--- src/rtl/rv32i_lsu.sv ---
// rv32i_lsu: RV32I/RV64 load/store unit with req/ack data bus and sub-word lanes.
// Define LSU_TIMEOUT_EN to abort bus cycles after TIMEOUT unacknowledged cycles.
module rv32i_lsu #(
   parameter int DATA_W  = 32,
   parameter int ADDR_W  = 32,
   parameter int TIMEOUT = 16
) (
   input  logic                clk,
   input  logic                reset,
   input  logic                req_valid,
   output logic                req_ready,
   input  logic                req_we,
   input  logic [2:0]          req_func3,
   input  logic [ADDR_W-1:0]   req_addr,
   input  logic [DATA_W-1:0]   req_wdata,
   output logic                rsp_valid,
   output logic [DATA_W-1:0]   rsp_rdata,
   output logic                rsp_err,
   output logic                stall,
   output logic                busReq,
   output logic                busWe,
   output logic [DATA_W/8-1:0] busBe,
   output logic [ADDR_W-1:0]   busAddr,
   output logic [DATA_W-1:0]   busWData,
   input  logic [DATA_W-1:0]   busRData,
   input  logic                busAck
);
   localparam int NB = DATA_W / 8;
   localparam int LB = $clog2(NB);

   if (DATA_W != 32 && DATA_W != 64) begin : g_bad_w
      $error("rv32i_lsu: DATA_W must be 32 or 64");
   end
   if (TIMEOUT < 1) begin : g_bad_to
      $error("rv32i_lsu: TIMEOUT must be >= 1");
   end

   typedef enum logic [1:0] {IDLE, BUS, RESP} state_t;

   state_t            state_q, state_d;
   logic              we_q, we_d;
   logic [2:0]        f3_q, f3_d;
   logic [LB-1:0]     lane_q, lane_d;
   logic [ADDR_W-1:0] addr_q, addr_d;
   logic [NB-1:0]     be_q, be_d;
   logic [DATA_W-1:0] wdata_q, wdata_d;
   logic [DATA_W-1:0] rdata_q, rdata_d;
   logic              err_q, err_d;
   logic              tmo;

`ifdef LSU_TIMEOUT_EN
   localparam int CW = $clog2(TIMEOUT + 1);
   logic [CW-1:0] cnt_q, cnt_d;

   // Last unacked cycle of the budget: leave BUS on this edge.
   assign tmo = (cnt_q == CW'(TIMEOUT - 1));

   always_comb begin
      cnt_d = '0;
      if (state_q == BUS && !busAck) cnt_d = cnt_q + CW'(1);
   end

   always_ff @(posedge clk or negedge reset) begin
      if (!reset) cnt_q <= '0;
      else        cnt_q <= cnt_d;
   end
`else
   assign tmo = 1'b0;
`endif

   logic [2:0]    mask;
   logic [7:0]    be_base;
   logic          legal;
   logic          mis;
   logic [LB-1:0] lane_in;

   assign lane_in = req_addr[LB-1:0];

   always_comb begin
      mask    = 3'd0;
      be_base = 8'h00;
      legal   = 1'b1;
      case (req_func3)
         3'b000: be_base = 8'h01;
         3'b001: begin be_base = 8'h03; mask = 3'd1; end
         3'b010: begin be_base = 8'h0F; mask = 3'd3; end
         3'b011: begin
            be_base = 8'hFF; mask = 3'd7;
            legal = (DATA_W == 64);
         end
         3'b100: begin be_base = 8'h01; legal = !req_we; end
         3'b101: begin
            be_base = 8'h03; mask = 3'd1;
            legal = !req_we;
         end
         3'b110: begin
            be_base = 8'h0F; mask = 3'd3;
            legal = !req_we && (DATA_W == 64);
         end
         default: legal = 1'b0;
      endcase
      mis = |(req_addr[2:0] & mask) || !legal;
   end

   logic [DATA_W-1:0] sh;
   logic [DATA_W-1:0] ext;

   assign sh = busRData >> {lane_q, 3'b000};

   always_comb begin
      ext = '0;
      case (f3_q)
         3'b000:  ext = DATA_W'($signed(sh[7:0]));
         3'b001:  ext = DATA_W'($signed(sh[15:0]));
         3'b010:  ext = DATA_W'($signed(sh[31:0]));
         3'b011:  ext = sh;
         3'b100:  ext = DATA_W'(sh[7:0]);
         3'b101:  ext = DATA_W'(sh[15:0]);
         3'b110:  ext = DATA_W'(sh[31:0]);
         default: ext = '0;
      endcase
   end

   always_comb begin
      state_d = state_q;
      we_d    = we_q;
      f3_d    = f3_q;
      lane_d  = lane_q;
      addr_d  = addr_q;
      be_d    = be_q;
      wdata_d = wdata_q;
      rdata_d = rdata_q;
      err_d   = err_q;
      unique case (state_q)
         IDLE: if (req_valid) begin
            we_d    = req_we;
            f3_d    = req_func3;
            lane_d  = lane_in;
            addr_d  = {req_addr[ADDR_W-1:LB], LB'(0)};
            be_d    = NB'(be_base) << lane_in;
            wdata_d = req_wdata << {lane_in, 3'b000};
            rdata_d = '0;
            err_d   = mis;
            state_d = mis ? RESP : BUS;
         end
         BUS: if (busAck) begin
            rdata_d = we_q ? '0 : ext;
            state_d = RESP;
         end else if (tmo) begin
            err_d   = 1'b1;
            state_d = RESP;
         end
         RESP: state_d = IDLE;
         default: state_d = IDLE;
      endcase
   end

   always_ff @(posedge clk or negedge reset) begin
      if (!reset) begin
         state_q <= IDLE;
         we_q    <= 1'b0;
         f3_q    <= 3'd0;
         lane_q  <= '0;
         addr_q  <= '0;
         be_q    <= '0;
         wdata_q <= '0;
         rdata_q <= '0;
         err_q   <= 1'b0;
      end else begin
         state_q <= state_d;
         we_q    <= we_d;
         f3_q    <= f3_d;
         lane_q  <= lane_d;
         addr_q  <= addr_d;
         be_q    <= be_d;
         wdata_q <= wdata_d;
         rdata_q <= rdata_d;
         err_q   <= err_d;
      end
   end

   // Outputs decode from state so an async reset drops them at once.
   assign req_ready = (state_q == IDLE);
   assign stall     = (state_q != IDLE);
   assign busReq    = (state_q == BUS);
   assign busWe     = busReq && we_q;
   assign busBe     = busReq ? be_q : '0;
   assign busAddr   = busReq ? addr_q : '0;
   assign busWData  = busReq ? wdata_q : '0;
   assign rsp_valid = (state_q == RESP);
   assign rsp_rdata = rsp_valid ? rdata_q : '0;
   assign rsp_err   = rsp_valid && err_q;
endmodule

--- config.mk ---
export PLATFORM = ihp-sg13g2
export DESIGN_NAME = rv32i_lsu
export DESIGN_NICKNAME = d
export VERILOG_FILES = /design/src/rtl/rv32i_lsu.sv
export SDC_FILE = /design/constraint.sdc
export NUM_CORES = 1
export LEC_CHECK = 0
export BUFFER_PORTS_ARGS = -buffer_cell sg13g2_buf_2
export CAP_MARGIN = 20
export CORE_MARGIN = 24
export CORE_UTILIZATION = 49
export CTS_CLUSTER_DIAMETER = 50
export DETAILED_ROUTE_END_ITERATION = 8
export PLACE_DENSITY = 0.84
export SETUP_SLACK_MARGIN = 0.5
export SYNTH_ARGS = -nofsm -noshare
export SYNTH_HDL_FRONTEND = slang
export SYNTH_SLANG_ARGS = --single-unit
--- constraint.sdc ---
create_clock -name clk -period 1.3 [get_ports clk]
set_input_delay 0 -clock clk [delete_from_list [all_inputs] [get_ports clk]]
set_output_delay 0 -clock clk [all_outputs]
set_load 0.01 [all_outputs]
==> flow_summary_export.csv, run 1 <==
group,metric,value,unit
sta,skew,0.0112,ns
logic_synthesis,syn_area_per_cell,16.9,um^2
sta,min_period,1.35,ns
placed_design,place_ws,0.0258,ns
floorplan,num_rows,37,
sta,max_freq,742,MHz
logic_synthesis,yosys.area_share.simple,20.1,%
floorplan,die_h,193,um
logic_synthesis,syn_area,0.0103,mm^2
routing,vias,6597,
logic_synthesis,ys_seq_elements,107,
floorplan,pin_count,210,
sta,setup_viol_count_final,2,
logic_synthesis,muxShareOfSynthArea,12.1,%
sta,timing.final.crit_share,104,%
cells_and_area,layout_commonest_cell,"buf_2",
sta,rsz0062_at_grt,"yes",
global_route,antenna_found_initial,0,
logic_synthesis,synth_xor_area_share,0,%
floorplan,tap_cells,0,
sta,finalSetupTns,-0.0482,ns
clocking,clk_latency,0.30,ns
critical_path,cp.arrival,1.51,ns
logic_synthesis,ys_seq_area_share,50.8,%
floorplan,coreArea,0.0203,mm^2
sta,hold_viol_final,0,
floorplan,initial_core_util,50.9,%
routing,drt_pre_antenna_iters,5,
floorplan,die_w,193,um
clocking,clockBufferDepth,2,
critical_path,cp_max_fo,8,
clocking,cts-root-buf,"buf_8",
power,cellPowerDensity,768,mW/mm^2
clocking,tritoncts,"done",
logic_synthesis,synth.yosys.warnings,1,
cells_and_area,diodes,0,
cells_and_area,layout_common_cells,"buf_2 (219), dfrbpq_1 (104), and2_1 (98)",
logic_synthesis,synth_comb_area_leader,"simple AND/OR/NAND/NOR gates",
critical_path,startpoint_type,"flip-flop",
global_route,grt_pass1_wl,47200,um
routing,ant_nets,0,
sta,slew_violations,0,
logic_synthesis,yosysUniqueCellTypes,25,
power,irDropWorstVdd,12.9,mV
sta,setup_ws,-0.0478,ns
routing,routed_wl,37200,um
routing,drc,0,
placed_design,portBuffers,207,
global_route,gr-total-overflow,0,
placed_design,placed_cells,858,
run,cap_violations,0,
critical_path,worst_setup_path_end_kind,"flip-flop",
placed_design,gp_congestion,0.617,
cells_and_area,fin_area,0.0172,mm^2
cells_and_area,fin_cells,1006,
cells_and_area,drive_gt1_share,36.2,%
routing,drtIter0Drc,810,
cells_and_area,area_delta_synth_final,66.8,%
power,leakage,429,nW
routing,wire_per_inst,37.0,um
placed_design,post_dp_cell_area,0.0126,mm^2
critical_path,worstPathRequired,1.46,ns
global_route,grt.total_usage,11.4,%
sta,worst_slew_pin_slew,0.294,ns
logic_synthesis,synth_cells,610,
clocking,cts_made_buffers,17,
outcome,outcome,"complete, but fails checks",
placed_design,place_hpwl,22800,um
clocking,clk_transition_reported_paths,0.03,ns
worst_hold_path,hp-class,"primary input to flip-flop",
global_route,grt_pass1_vias,6156,
clocking,htreeDepth,4,
floorplan,dieArea,0.0373,mm^2
cells_and_area,final_net_count,1097,
sta,drv_fanout,1,
power,p_total,13.2,mW
routing,vias_per_cell,6.56,
global_route,grt_max_degree,17,
cells_and_area,final_util,84.9,%
clocking,clock-sinks,107,
critical_path,crit_type,"flip-flop to flip-flop",
cells_and_area,fillCellCount,570,
outcome,violations,"max-fanout violations, negative setup slack",
sta,timing.hold.ws,0.0413,ns
logic_synthesis,synth_compound_area_share,12.1,%
sta,maxSlewHeadroom,88.3,%
power by group:
| part | internal (mW) | switching (mW) |
|---|---|---|
| sequential | 5.58 | 0.401 |
| combinational | 2.53 | 1.73 |
| clock | 1.94 | 1.05 |
critical path, stage by stage (launching register included):
cell	delay [ns]
dfrbpq_2	0.20
nand2b_1	0.09
buf_8	0.10
buf_16	0.07
buf_4	0.08
nor4_2	0.13
buf_1	0.11
buf_1	0.08
nand3b_1	0.11
buf_4	0.13
nand2_1	0.09
final cells by class:
cell class              count  area (um^2)  share of cell area (%)
multi-input cells         437         4710                    27.4
inverters                  14          111                   0.643
flip-flops and latches    107         5250                    30.5
clock inverters             5         27.2                   0.158
tie cells                   2         14.5                  0.0843
repair buffers            414         6290                    36.5
clock buffers              27          822                    4.77
metal layers:
metal	routed length [um]	share of wire [%]	GRT usage, %	up-vias
Metal4	2680	7.2	0.758	5
Metal2	19600	53	30.0	3271
Metal3	14900	40	16.4	386
Metal1	-	-	-	2935
Metal5	41	0.11	0	-
path summary, 6_finish.rpt:
path	slack (ns)	startpoint	end	cells after the start
setup / recovery	-0.05	state_q[0]	rdata_q[10]	10
hold / removal	0.04	req_addr[0]	be_q[0]	4
setup reg to reg	-0.05	state_q[0]	rdata_q[10]	10
hold reg to reg	0.29	wdata_q[7]	wdata_q[7]	2
max in group asynchronous	0.52	reset	be_q[3]	4
min in group asynchronous	0.38	reset	rdata_q[23]	3
cells in the mapped netlist:
cell	instances	area [um^2]
and2_1	102	925
buf_4	2	29.0
buf_1	37	269
nor4_1	2	21.8
o21ai_1	47	426
buf_8	1	23.6
mux2_1	69	1250
nand2b_1	8	72.6
a22oi_1	45	488
tielo	1	7.26
nor2b_1	28	254
dfrbpq_1	107	5240
nor3_2	1	16.3
a21oi_1	26	236
nor3_1	9	81.6
a21o_1	8	102
nand3b_1	1	12.7
nor2b_2	1	12.7
buf_2	11	99.8
inv_1	14	76.2
nand3_1	2	18.1
nand2_1	75	544
nor2_1	11	79.8
and3_1	1	12.7
nor4_2	1	21.8
registers in the layout (all words and copies together) (netlist names):
| signal | cells |
|---|---|
| state_q | 2 |
| addr_q | 30 |
| rdata_q | 32 |
| we_q | 1 |
| lane_q | 2 |
| err_q | 1 |
| be_q | 4 |
| f3_q | 3 |
| wdata_q | 32 |
kinds of logic after synthesis:
kind of cell / Yosys count
mux: 69
simple gates: 242
compound gates: 126
other cells: 1
buf+inv: 65
flops: 107
repair_timing:
item | CTS | global route
setup buffers | 43 | 19
setup endpoints to repair | 206 | 236
resized for setup | 146 | 84
pin swaps | 40 | 30
hold endpoints to repair | 63 | 0
hold buffers | 54 | 0
(Power assumes the default switching activity.)
==> inputs of run 2 (changes only) <==
--- a/config.mk
+++ b/config.mk
@@ -7,12 +7,14 @@
 export LEC_CHECK = 0
 export BUFFER_PORTS_ARGS = -buffer_cell sg13g2_buf_2
 export CAP_MARGIN = 20
+export CELL_PAD_IN_SITES_DETAIL_PLACEMENT = 1
+export CELL_PAD_IN_SITES_GLOBAL_PLACEMENT = 1
 export CORE_MARGIN = 24
-export CORE_UTILIZATION = 49
+export CORE_UTILIZATION = 40
 export CTS_CLUSTER_DIAMETER = 50
 export DETAILED_ROUTE_END_ITERATION = 8
-export PLACE_DENSITY = 0.84
-export SETUP_SLACK_MARGIN = 0.5
+export PLACE_DENSITY = 0.88
+export SETUP_SLACK_MARGIN = 0.2
 export SYNTH_ARGS = -nofsm -noshare
 export SYNTH_HDL_FRONTEND = slang
 export SYNTH_SLANG_ARGS = --single-unit
==> run 2 against run 1 <==
  * First-iteration DRC count down 49%
  * The run ends with max-fanout violations unresolved
  * Largest cell class unchanged
  * Routed wire length fell by 3.3%
  * Hold slack got worse by 0.016 ns
  * Largest power group unchanged
  * Global-route usage shrank 1.7 points
  * Highest routed layer unchanged
==> flow_summary_export.csv, run 2 (synthesis results as in run 1) <==
group,metric,value,unit
clocking,clockBufferDepth,2,
outcome,violations,"max-fanout violations",
global_route,grt_pass1_vias,6044,
critical_path,worst_setup_path_end_kind,"flip-flop",
routing,drt_pre_antenna_iters,5,
sta,rsz0062_at_grt,"yes",
critical_path,worstRegToRegCells,10,
critical_path,crit_type,"flip-flop to flip-flop",
critical_path,crit_path_max_incr_delay,0.18,ns
routing,drtIter0Drc,414,
clocking,cts_made_buffers,17,
placed_design,gp_congestion,0.598,
critical_path,cp.arrival,1.44,ns
clocking,cts-root-buf,"buf_8",
worst_hold_path,hold_depth,5,
worst_hold_path,hold_start,"busRData[19]",
cells_and_area,final_net_count,1096,
routing,routed_wl,36000,um
critical_path,worstPathRequired,1.47,ns
cells_and_area,layout_commonest_cell,"buf_2",
routing,ant_nets,0,
floorplan,die_h,209,um
sta,drv_fanout,1,
floorplan,dieArea,0.0435,mm^2
global_route,grt.total_usage,9.64,%
critical_path,rr_endpoint,"rdata_q[16]",
power,irDropWorstVdd,23.4,mV
floorplan,pin_count,210,
cells_and_area,fin_cells,995,
cells_and_area,area_delta_synth_final,56.5,%
global_route,grt_max_degree,17,
critical_path,timing.critical_path.buf_inv,6,
floorplan,tap_cells,0,
critical_path,worstSetupStartpoint,"state_q[1]",
clocking,clock-sinks,107,
sta,min_period,1.27,ns
clocking,htreeDepth,4,
clocking,tritoncts,"done",
critical_path,cpMostUsedCell,"buf_2",
placed_design,portBuffers,207,
placed_design,place_hpwl,24300,um
cells_and_area,layout_common_cells,"buf_2 (226), dfrbpq_1 (103), and2_1 (100)",
sta,timing.final.crit_share,97.7,%
sta,slew_violations,0,
power,leakage,606,nW
worst_hold_path,hp-class,"primary input to flip-flop",
floorplan,die_w,209,um
power,p_total,12.4,mW
cells_and_area,fillCellCount,1526,
critical_path,rrSetupSlack,0.03,ns
sta,maxSlewHeadroom,89.7,%
power,cellPowerDensity,765,mW/mm^2
routing,wire_per_inst,36.2,um
critical_path,path_cells,"buf_1, buf_1, buf_2, nor2_2, buf_2, a22oi_1, buf_8, buf_2, a22oi_1, nand2_1",
placed_design,placed_cells,869,
critical_path,cpLargestDelayFamily,"buffers and inverters",
critical_path,cp_max_fo,8,
floorplan,num_rows,41,
cells_and_area,diodes,0,
run,cap_violations,0,
global_route,antenna_found_initial,0,
critical_path,startpoint_type,"flip-flop",
clocking,clk_latency,0.30,ns
cells_and_area,multi_input_area,0.00467,mm^2
sta,max_freq,788,MHz
floorplan,coreArea,0.0248,mm^2
global_route,grt_pass1_wl,46400,um
routing,drc,0,
clocking,clk_transition_reported_paths,0.03,ns
global_route,gr-total-overflow,0,
cells_and_area,top_regs,"rdata_q: 32 flops, wdata_q: 32 flops, addr_q: 30 flops",
cells_and_area,drive_gt1_share,33.8,%
cells_and_area,seqCellArea,0.00525,mm^2
sta,skew,0.00698,ns
floorplan,initial_core_util,41.6,%
routing,vias,6109,
critical_path,r2r-start,"state_q[1]",
critical_path,critPathSlowestCell,"dfrbpq_2",
sta,worst_slew_pin_slew,0.258,ns
sta,hold_viol_final,0,
sta,setup_viol_count_final,0,
outcome,outcome,"complete, but fails checks",
routing,vias_per_cell,6.14,
worst_hold_path,min_delay_worst_endpoint,"rdata_q[11]",
-- run 2: cell types whose count changed in the layout (fill, tap and decap cells not counted), moves of 2 or more --
cell and delta:
buf_16 -24, buf_1 +8, buf_2 +7, nand2_1 +6, nand2_2 -6, and2_1 +2
and2_2 -2, nor3_1 +2, nor3_2 -2
-- run 2: tightest hold or removal path: stages --
cell	delay (ns)
buf_2	0.06
nand2_1	0.05
o21ai_1	0.06
a22oi_1	0.06
nand2_1	0.03
-- run 2: timing repair --
action                                  4_1_cts  5_1_grt
endpoints found under the hold margin        63        0
gates resized for setup                      49      137
pin swaps                                    21       52
setup buffers                                17       34
hold buffers                                 53        0
endpoints found under the setup margin      185      195
-- run 2: routing by layer --
metal,track usage [%],wire [um],vias up
Metal5,0,28,-
Metal4,0.0922,1370,2
Metal3,15.0,15000,159
Metal2,24.5,19600,3017
Metal1,-,-,2931
-- run 2: how the worst max path moves through the flow --
stage | endpoint | slack [ns] | cells past startpoint
floorplan | rdata_q[24] | 0.21 | 7
CTS | busAddr[31] | 0.13 | 9
finish | rdata_q[16] | 0.03 | 10
detailed placement | busAddr[31] | -0.03 | 9
global placement | addr_q[23] | 0.11 | 5
global route | rdata_q[16] | -0.06 | 10
-- run 2: layout make-up --
cell class                      instances  share of cell area, %
Clock buffer                           17                   4.64
Multi-Input combinational cell        437                   28.9
Sequential cell                       107                   32.5
Timing Repair Buffer                  413                   33.2
Tie cell                                2                 0.0898
Inverter                               14                  0.505
Clock inverter                          5                  0.168
-- run 2: metrics by stage --
| stage | util (%) | worst slack (ns) | hold slack (ns) | instance area, um^2 | setup TNS (ns) |
|---|---|---|---|---|---|
| 3_5_place_dp | 50.8 | -0.0327 | 0.191 | 12600 | -0.162 |
| 4_1_cts | 59.0 | 0.132 | 0.00672 | 14700 | 0 |
| 6_report | 65.0 | 0.0302 | 0.0256 | 16200 | 0 |
| 3_3_place_gp | 50.7 | 0.108 | 0.189 | 12600 | 0 |
| 5_1_grt | 65.0 | -0.0620 | -0.00993 | 16200 | -0.187 |
| 2_1_floorplan | - | 0.214 | 0.0814 | 10300 | 0 |
-- run 2: power breakdown --
part           switching (mW)  internal, mW
combinational            1.53          2.05
clock                   0.979          1.85
sequential              0.359          5.58
total                    2.87          9.49
==> inputs of run 3 (changes only) <==
--- a/config.mk
+++ b/config.mk
@@ -10,10 +10,10 @@
 export CELL_PAD_IN_SITES_DETAIL_PLACEMENT = 1
 export CELL_PAD_IN_SITES_GLOBAL_PLACEMENT = 1
 export CORE_MARGIN = 24
-export CORE_UTILIZATION = 40
+export CORE_UTILIZATION = 36
 export CTS_CLUSTER_DIAMETER = 50
 export DETAILED_ROUTE_END_ITERATION = 8
-export PLACE_DENSITY = 0.88
+export PLACE_DENSITY = 0.83
 export SETUP_SLACK_MARGIN = 0.2
 export SYNTH_ARGS = -nofsm -noshare
 export SYNTH_HDL_FRONTEND = slang
==> constraint.sdc (replaced) <==
create_clock -name clk -period 1.06 [get_ports clk]
set_input_delay 0 -clock clk [delete_from_list [all_inputs] [get_ports clk]]
set_output_delay 0 -clock clk [all_outputs]
set_load 0.01 [all_outputs]
==> run 3 against run 2 <==
  * The run ends with max-fanout violations, negative setup slack unresolved
  * Design area is 1.2% higher
  * Non-clock buffer count is 28 lower
  * Clock skew is 0.0032 ns lower
  * Combinational power is 27% higher
  * First-iteration DRC count is 26% lower
  * Routed wire length is 8.1% lower
  * Utilization is 6.8 points lower
  * Clock-buffer cell count is 10 higher
  * Register-to-register slack worse by 0.07 ns
  * Maximum frequency is 15% higher
  * Sequential cell count stayed put
  * Clock power is 27% higher
==> flow_summary_export.csv, run 3 (synthesis results as in run 1) <==
group,metric,value,unit
sta,setup_ws,-0.0398,ns
global_route,grt_max_degree,17,
power,cellPowerDensity,943,mW/mm^2
sta,max_freq,909,MHz
sta,slew_violations,0,
routing,routed_wl,33100,um
sta,min_period,1.10,ns
placed_design,place_ws,-0.0595,ns
run,cap_violations,0,
clocking,tritoncts,"done",
clocking,clk_transition_reported_paths,0.03,ns
cells_and_area,fin_cells,977,
global_route,antenna_found_initial,0,
sta,hold_viol_final,0,
floorplan,die_h,217,um
placed_design,place_hpwl,23900,um
power,irDropWorstVdd,11.0,mV
floorplan,coreArea,0.0281,mm^2
placed_design,post_dp_cell_area,0.0129,mm^2
cells_and_area,top_regs,"rdata_q: 32 flops, wdata_q: 32 flops, addr_q: 30 flops",
critical_path,worstRegToRegCells,6,
placed_design,placed_cells,871,
sta,skew,0.00373,ns
cells_and_area,drive_gt1_share,34.9,%
floorplan,pin_count,210,
sta,rsz0062_at_grt,"yes",
routing,ant_nets,0,
cells_and_area,area_delta_synth_final,58.4,%
critical_path,rrSetupSlack,-0.04,ns
sta,drv_fanout,1,
clocking,cts-root-buf,"buf_8",
routing,wire_per_inst,33.9,um
clocking,clock-sinks,107,
cells_and_area,layout_common_cells,"buf_2 (219), dfrbpq_1 (101), and2_1 (100)",
cells_and_area,final_net_count,1068,
global_route,gr-total-overflow,0,
cells_and_area,fin_area,0.0164,mm^2
critical_path,crit_type,"flip-flop to flip-flop",
routing,vias,5739,
clocking,clockBufferDepth,2,
clocking,clk_latency,0.30,ns
critical_path,r2r-start,"state_q[1]",
cells_and_area,multi_input_area,0.00470,mm^2
clocking,htreeDepth,4,
cells_and_area,layout_commonest_cell,"buf_2",
floorplan,initial_core_util,36.7,%
routing,drtIter0Drc,305,
placed_design,portBuffers,207,
routing,drt_pre_antenna_iters,4,
cells_and_area,seqCellArea,0.00525,mm^2
outcome,violations,"max-fanout violations, negative setup slack",
sta,worst_slew_pin_slew,0.239,ns
clocking,cts_made_buffers,17,
power,leakage,806,nW
outcome,outcome,"complete, but fails checks",
sta,finalSetupTns,-0.779,ns
floorplan,num_rows,44,
critical_path,rr_endpoint,"rdata_q[30]",
cells_and_area,fillCellCount,1763,
power,p_total,15.4,mW
worst_hold_path,hold_depth,5,
floorplan,dieArea,0.0472,mm^2
worst_hold_path,min_delay_worst_endpoint,"rdata_q[12]",
critical_path,cp_max_fo,8,
critical_path,worst_setup_path_end_kind,"flip-flop",
cells_and_area,final_util,58.2,%
routing,vias_per_cell,5.87,
worst_hold_path,hp-class,"primary input to flip-flop",
global_route,grt_pass1_vias,6125,
critical_path,worstPathRequired,1.24,ns
global_route,grt_pass1_wl,48100,um
sta,setup_viol_count_final,51,
sta,timing.final.crit_share,104,%
global_route,grt.total_usage,9.14,%
worst_hold_path,hold_start,"busRData[20]",
cells_and_area,diodes,0,
sta,timing.hold.ws,0.0184,ns
critical_path,startpoint_type,"flip-flop",
placed_design,gp_congestion,0.609,
floorplan,die_w,217,um
critical_path,cp.arrival,1.28,ns
floorplan,tap_cells,0,
routing,drc,0,
sta,maxSlewHeadroom,90.5,%
==> run 3: cell count changes in the layout (fill, tap and decap cells not counted), moves of 2 or more <==
cell and change:
buf_2 -7, buf_16 +10, nor3_1 -2, dfrbpq_2 +2
buf_4 -2, dfrbpq_1 -2, buf_8 -4, buf_1 -15
nor3_2 +2
==> run 3: final cells by class <==
cell class                 count  share of cell area, %
inverter                      14                  0.555
multi-input combinational    437                   28.7
clock buffer                  27                   5.03
timing repair buffer         385                   33.3
sequential                   107                   32.1
tie                            2                 0.0888
clock inverter                 5                  0.166
==> run 3: worst max-delay path: stages (launching register included) <==
cell and delay, ns:
dfrbpq_2 0.18, nand2b_2 0.12, buf_8 0.09, nor4_2 0.17
nor2b_2 0.26, a22oi_1 0.11, nand2_1 0.06
==> run 3: power breakdown <==
group / switching (mW) / internal, mW / total, mW
Clock: 1.21 / 2.38 / 3.59
Sequential: 0.441 / 6.85 / 7.29
Combinational: 1.80 / 2.74 / 4.54
Total: 3.45 / 12.0 / 15.4
==> run 3: worst max path at each step <==
stage                     from      endpoint  slack, ns
finish              state_q[1]   rdata_q[30]      -0.04
detailed placement  state_q[1]    rdata_q[6]      -0.06
CTS                 state_q[1]   busAddr[22]      -0.06
floorplan            lane_q[1]   rdata_q[26]      -0.02
global route        state_q[1]  busWData[18]      -0.10
global placement    state_q[1]   rdata_q[25]    -0.0002
==> run 3: repair_timing <==
| action | CTS | global route |
|---|---|---|
| setup buffers | 15 | 6 |
| hold buffers | 53 | 0 |
| gates cloned | 0 | 0 |
| resized for setup | 135 | 31 |
| pin swaps | 57 | 13 |
| hold endpoints to repair | 62 | 0 |
| setup endpoints to repair | 206 | 211 |
==> run 3: per-layer routing <==
metal | up-vias | wire (um) | global-route usage (%)
Metal5 | - | 7 | 0
Metal4 | 2 | 1000 | 0.277
Metal1 | 2872 | - | -
Metal3 | 127 | 14000 | 13.8
Metal2 | 2738 | 18100 | 23.6
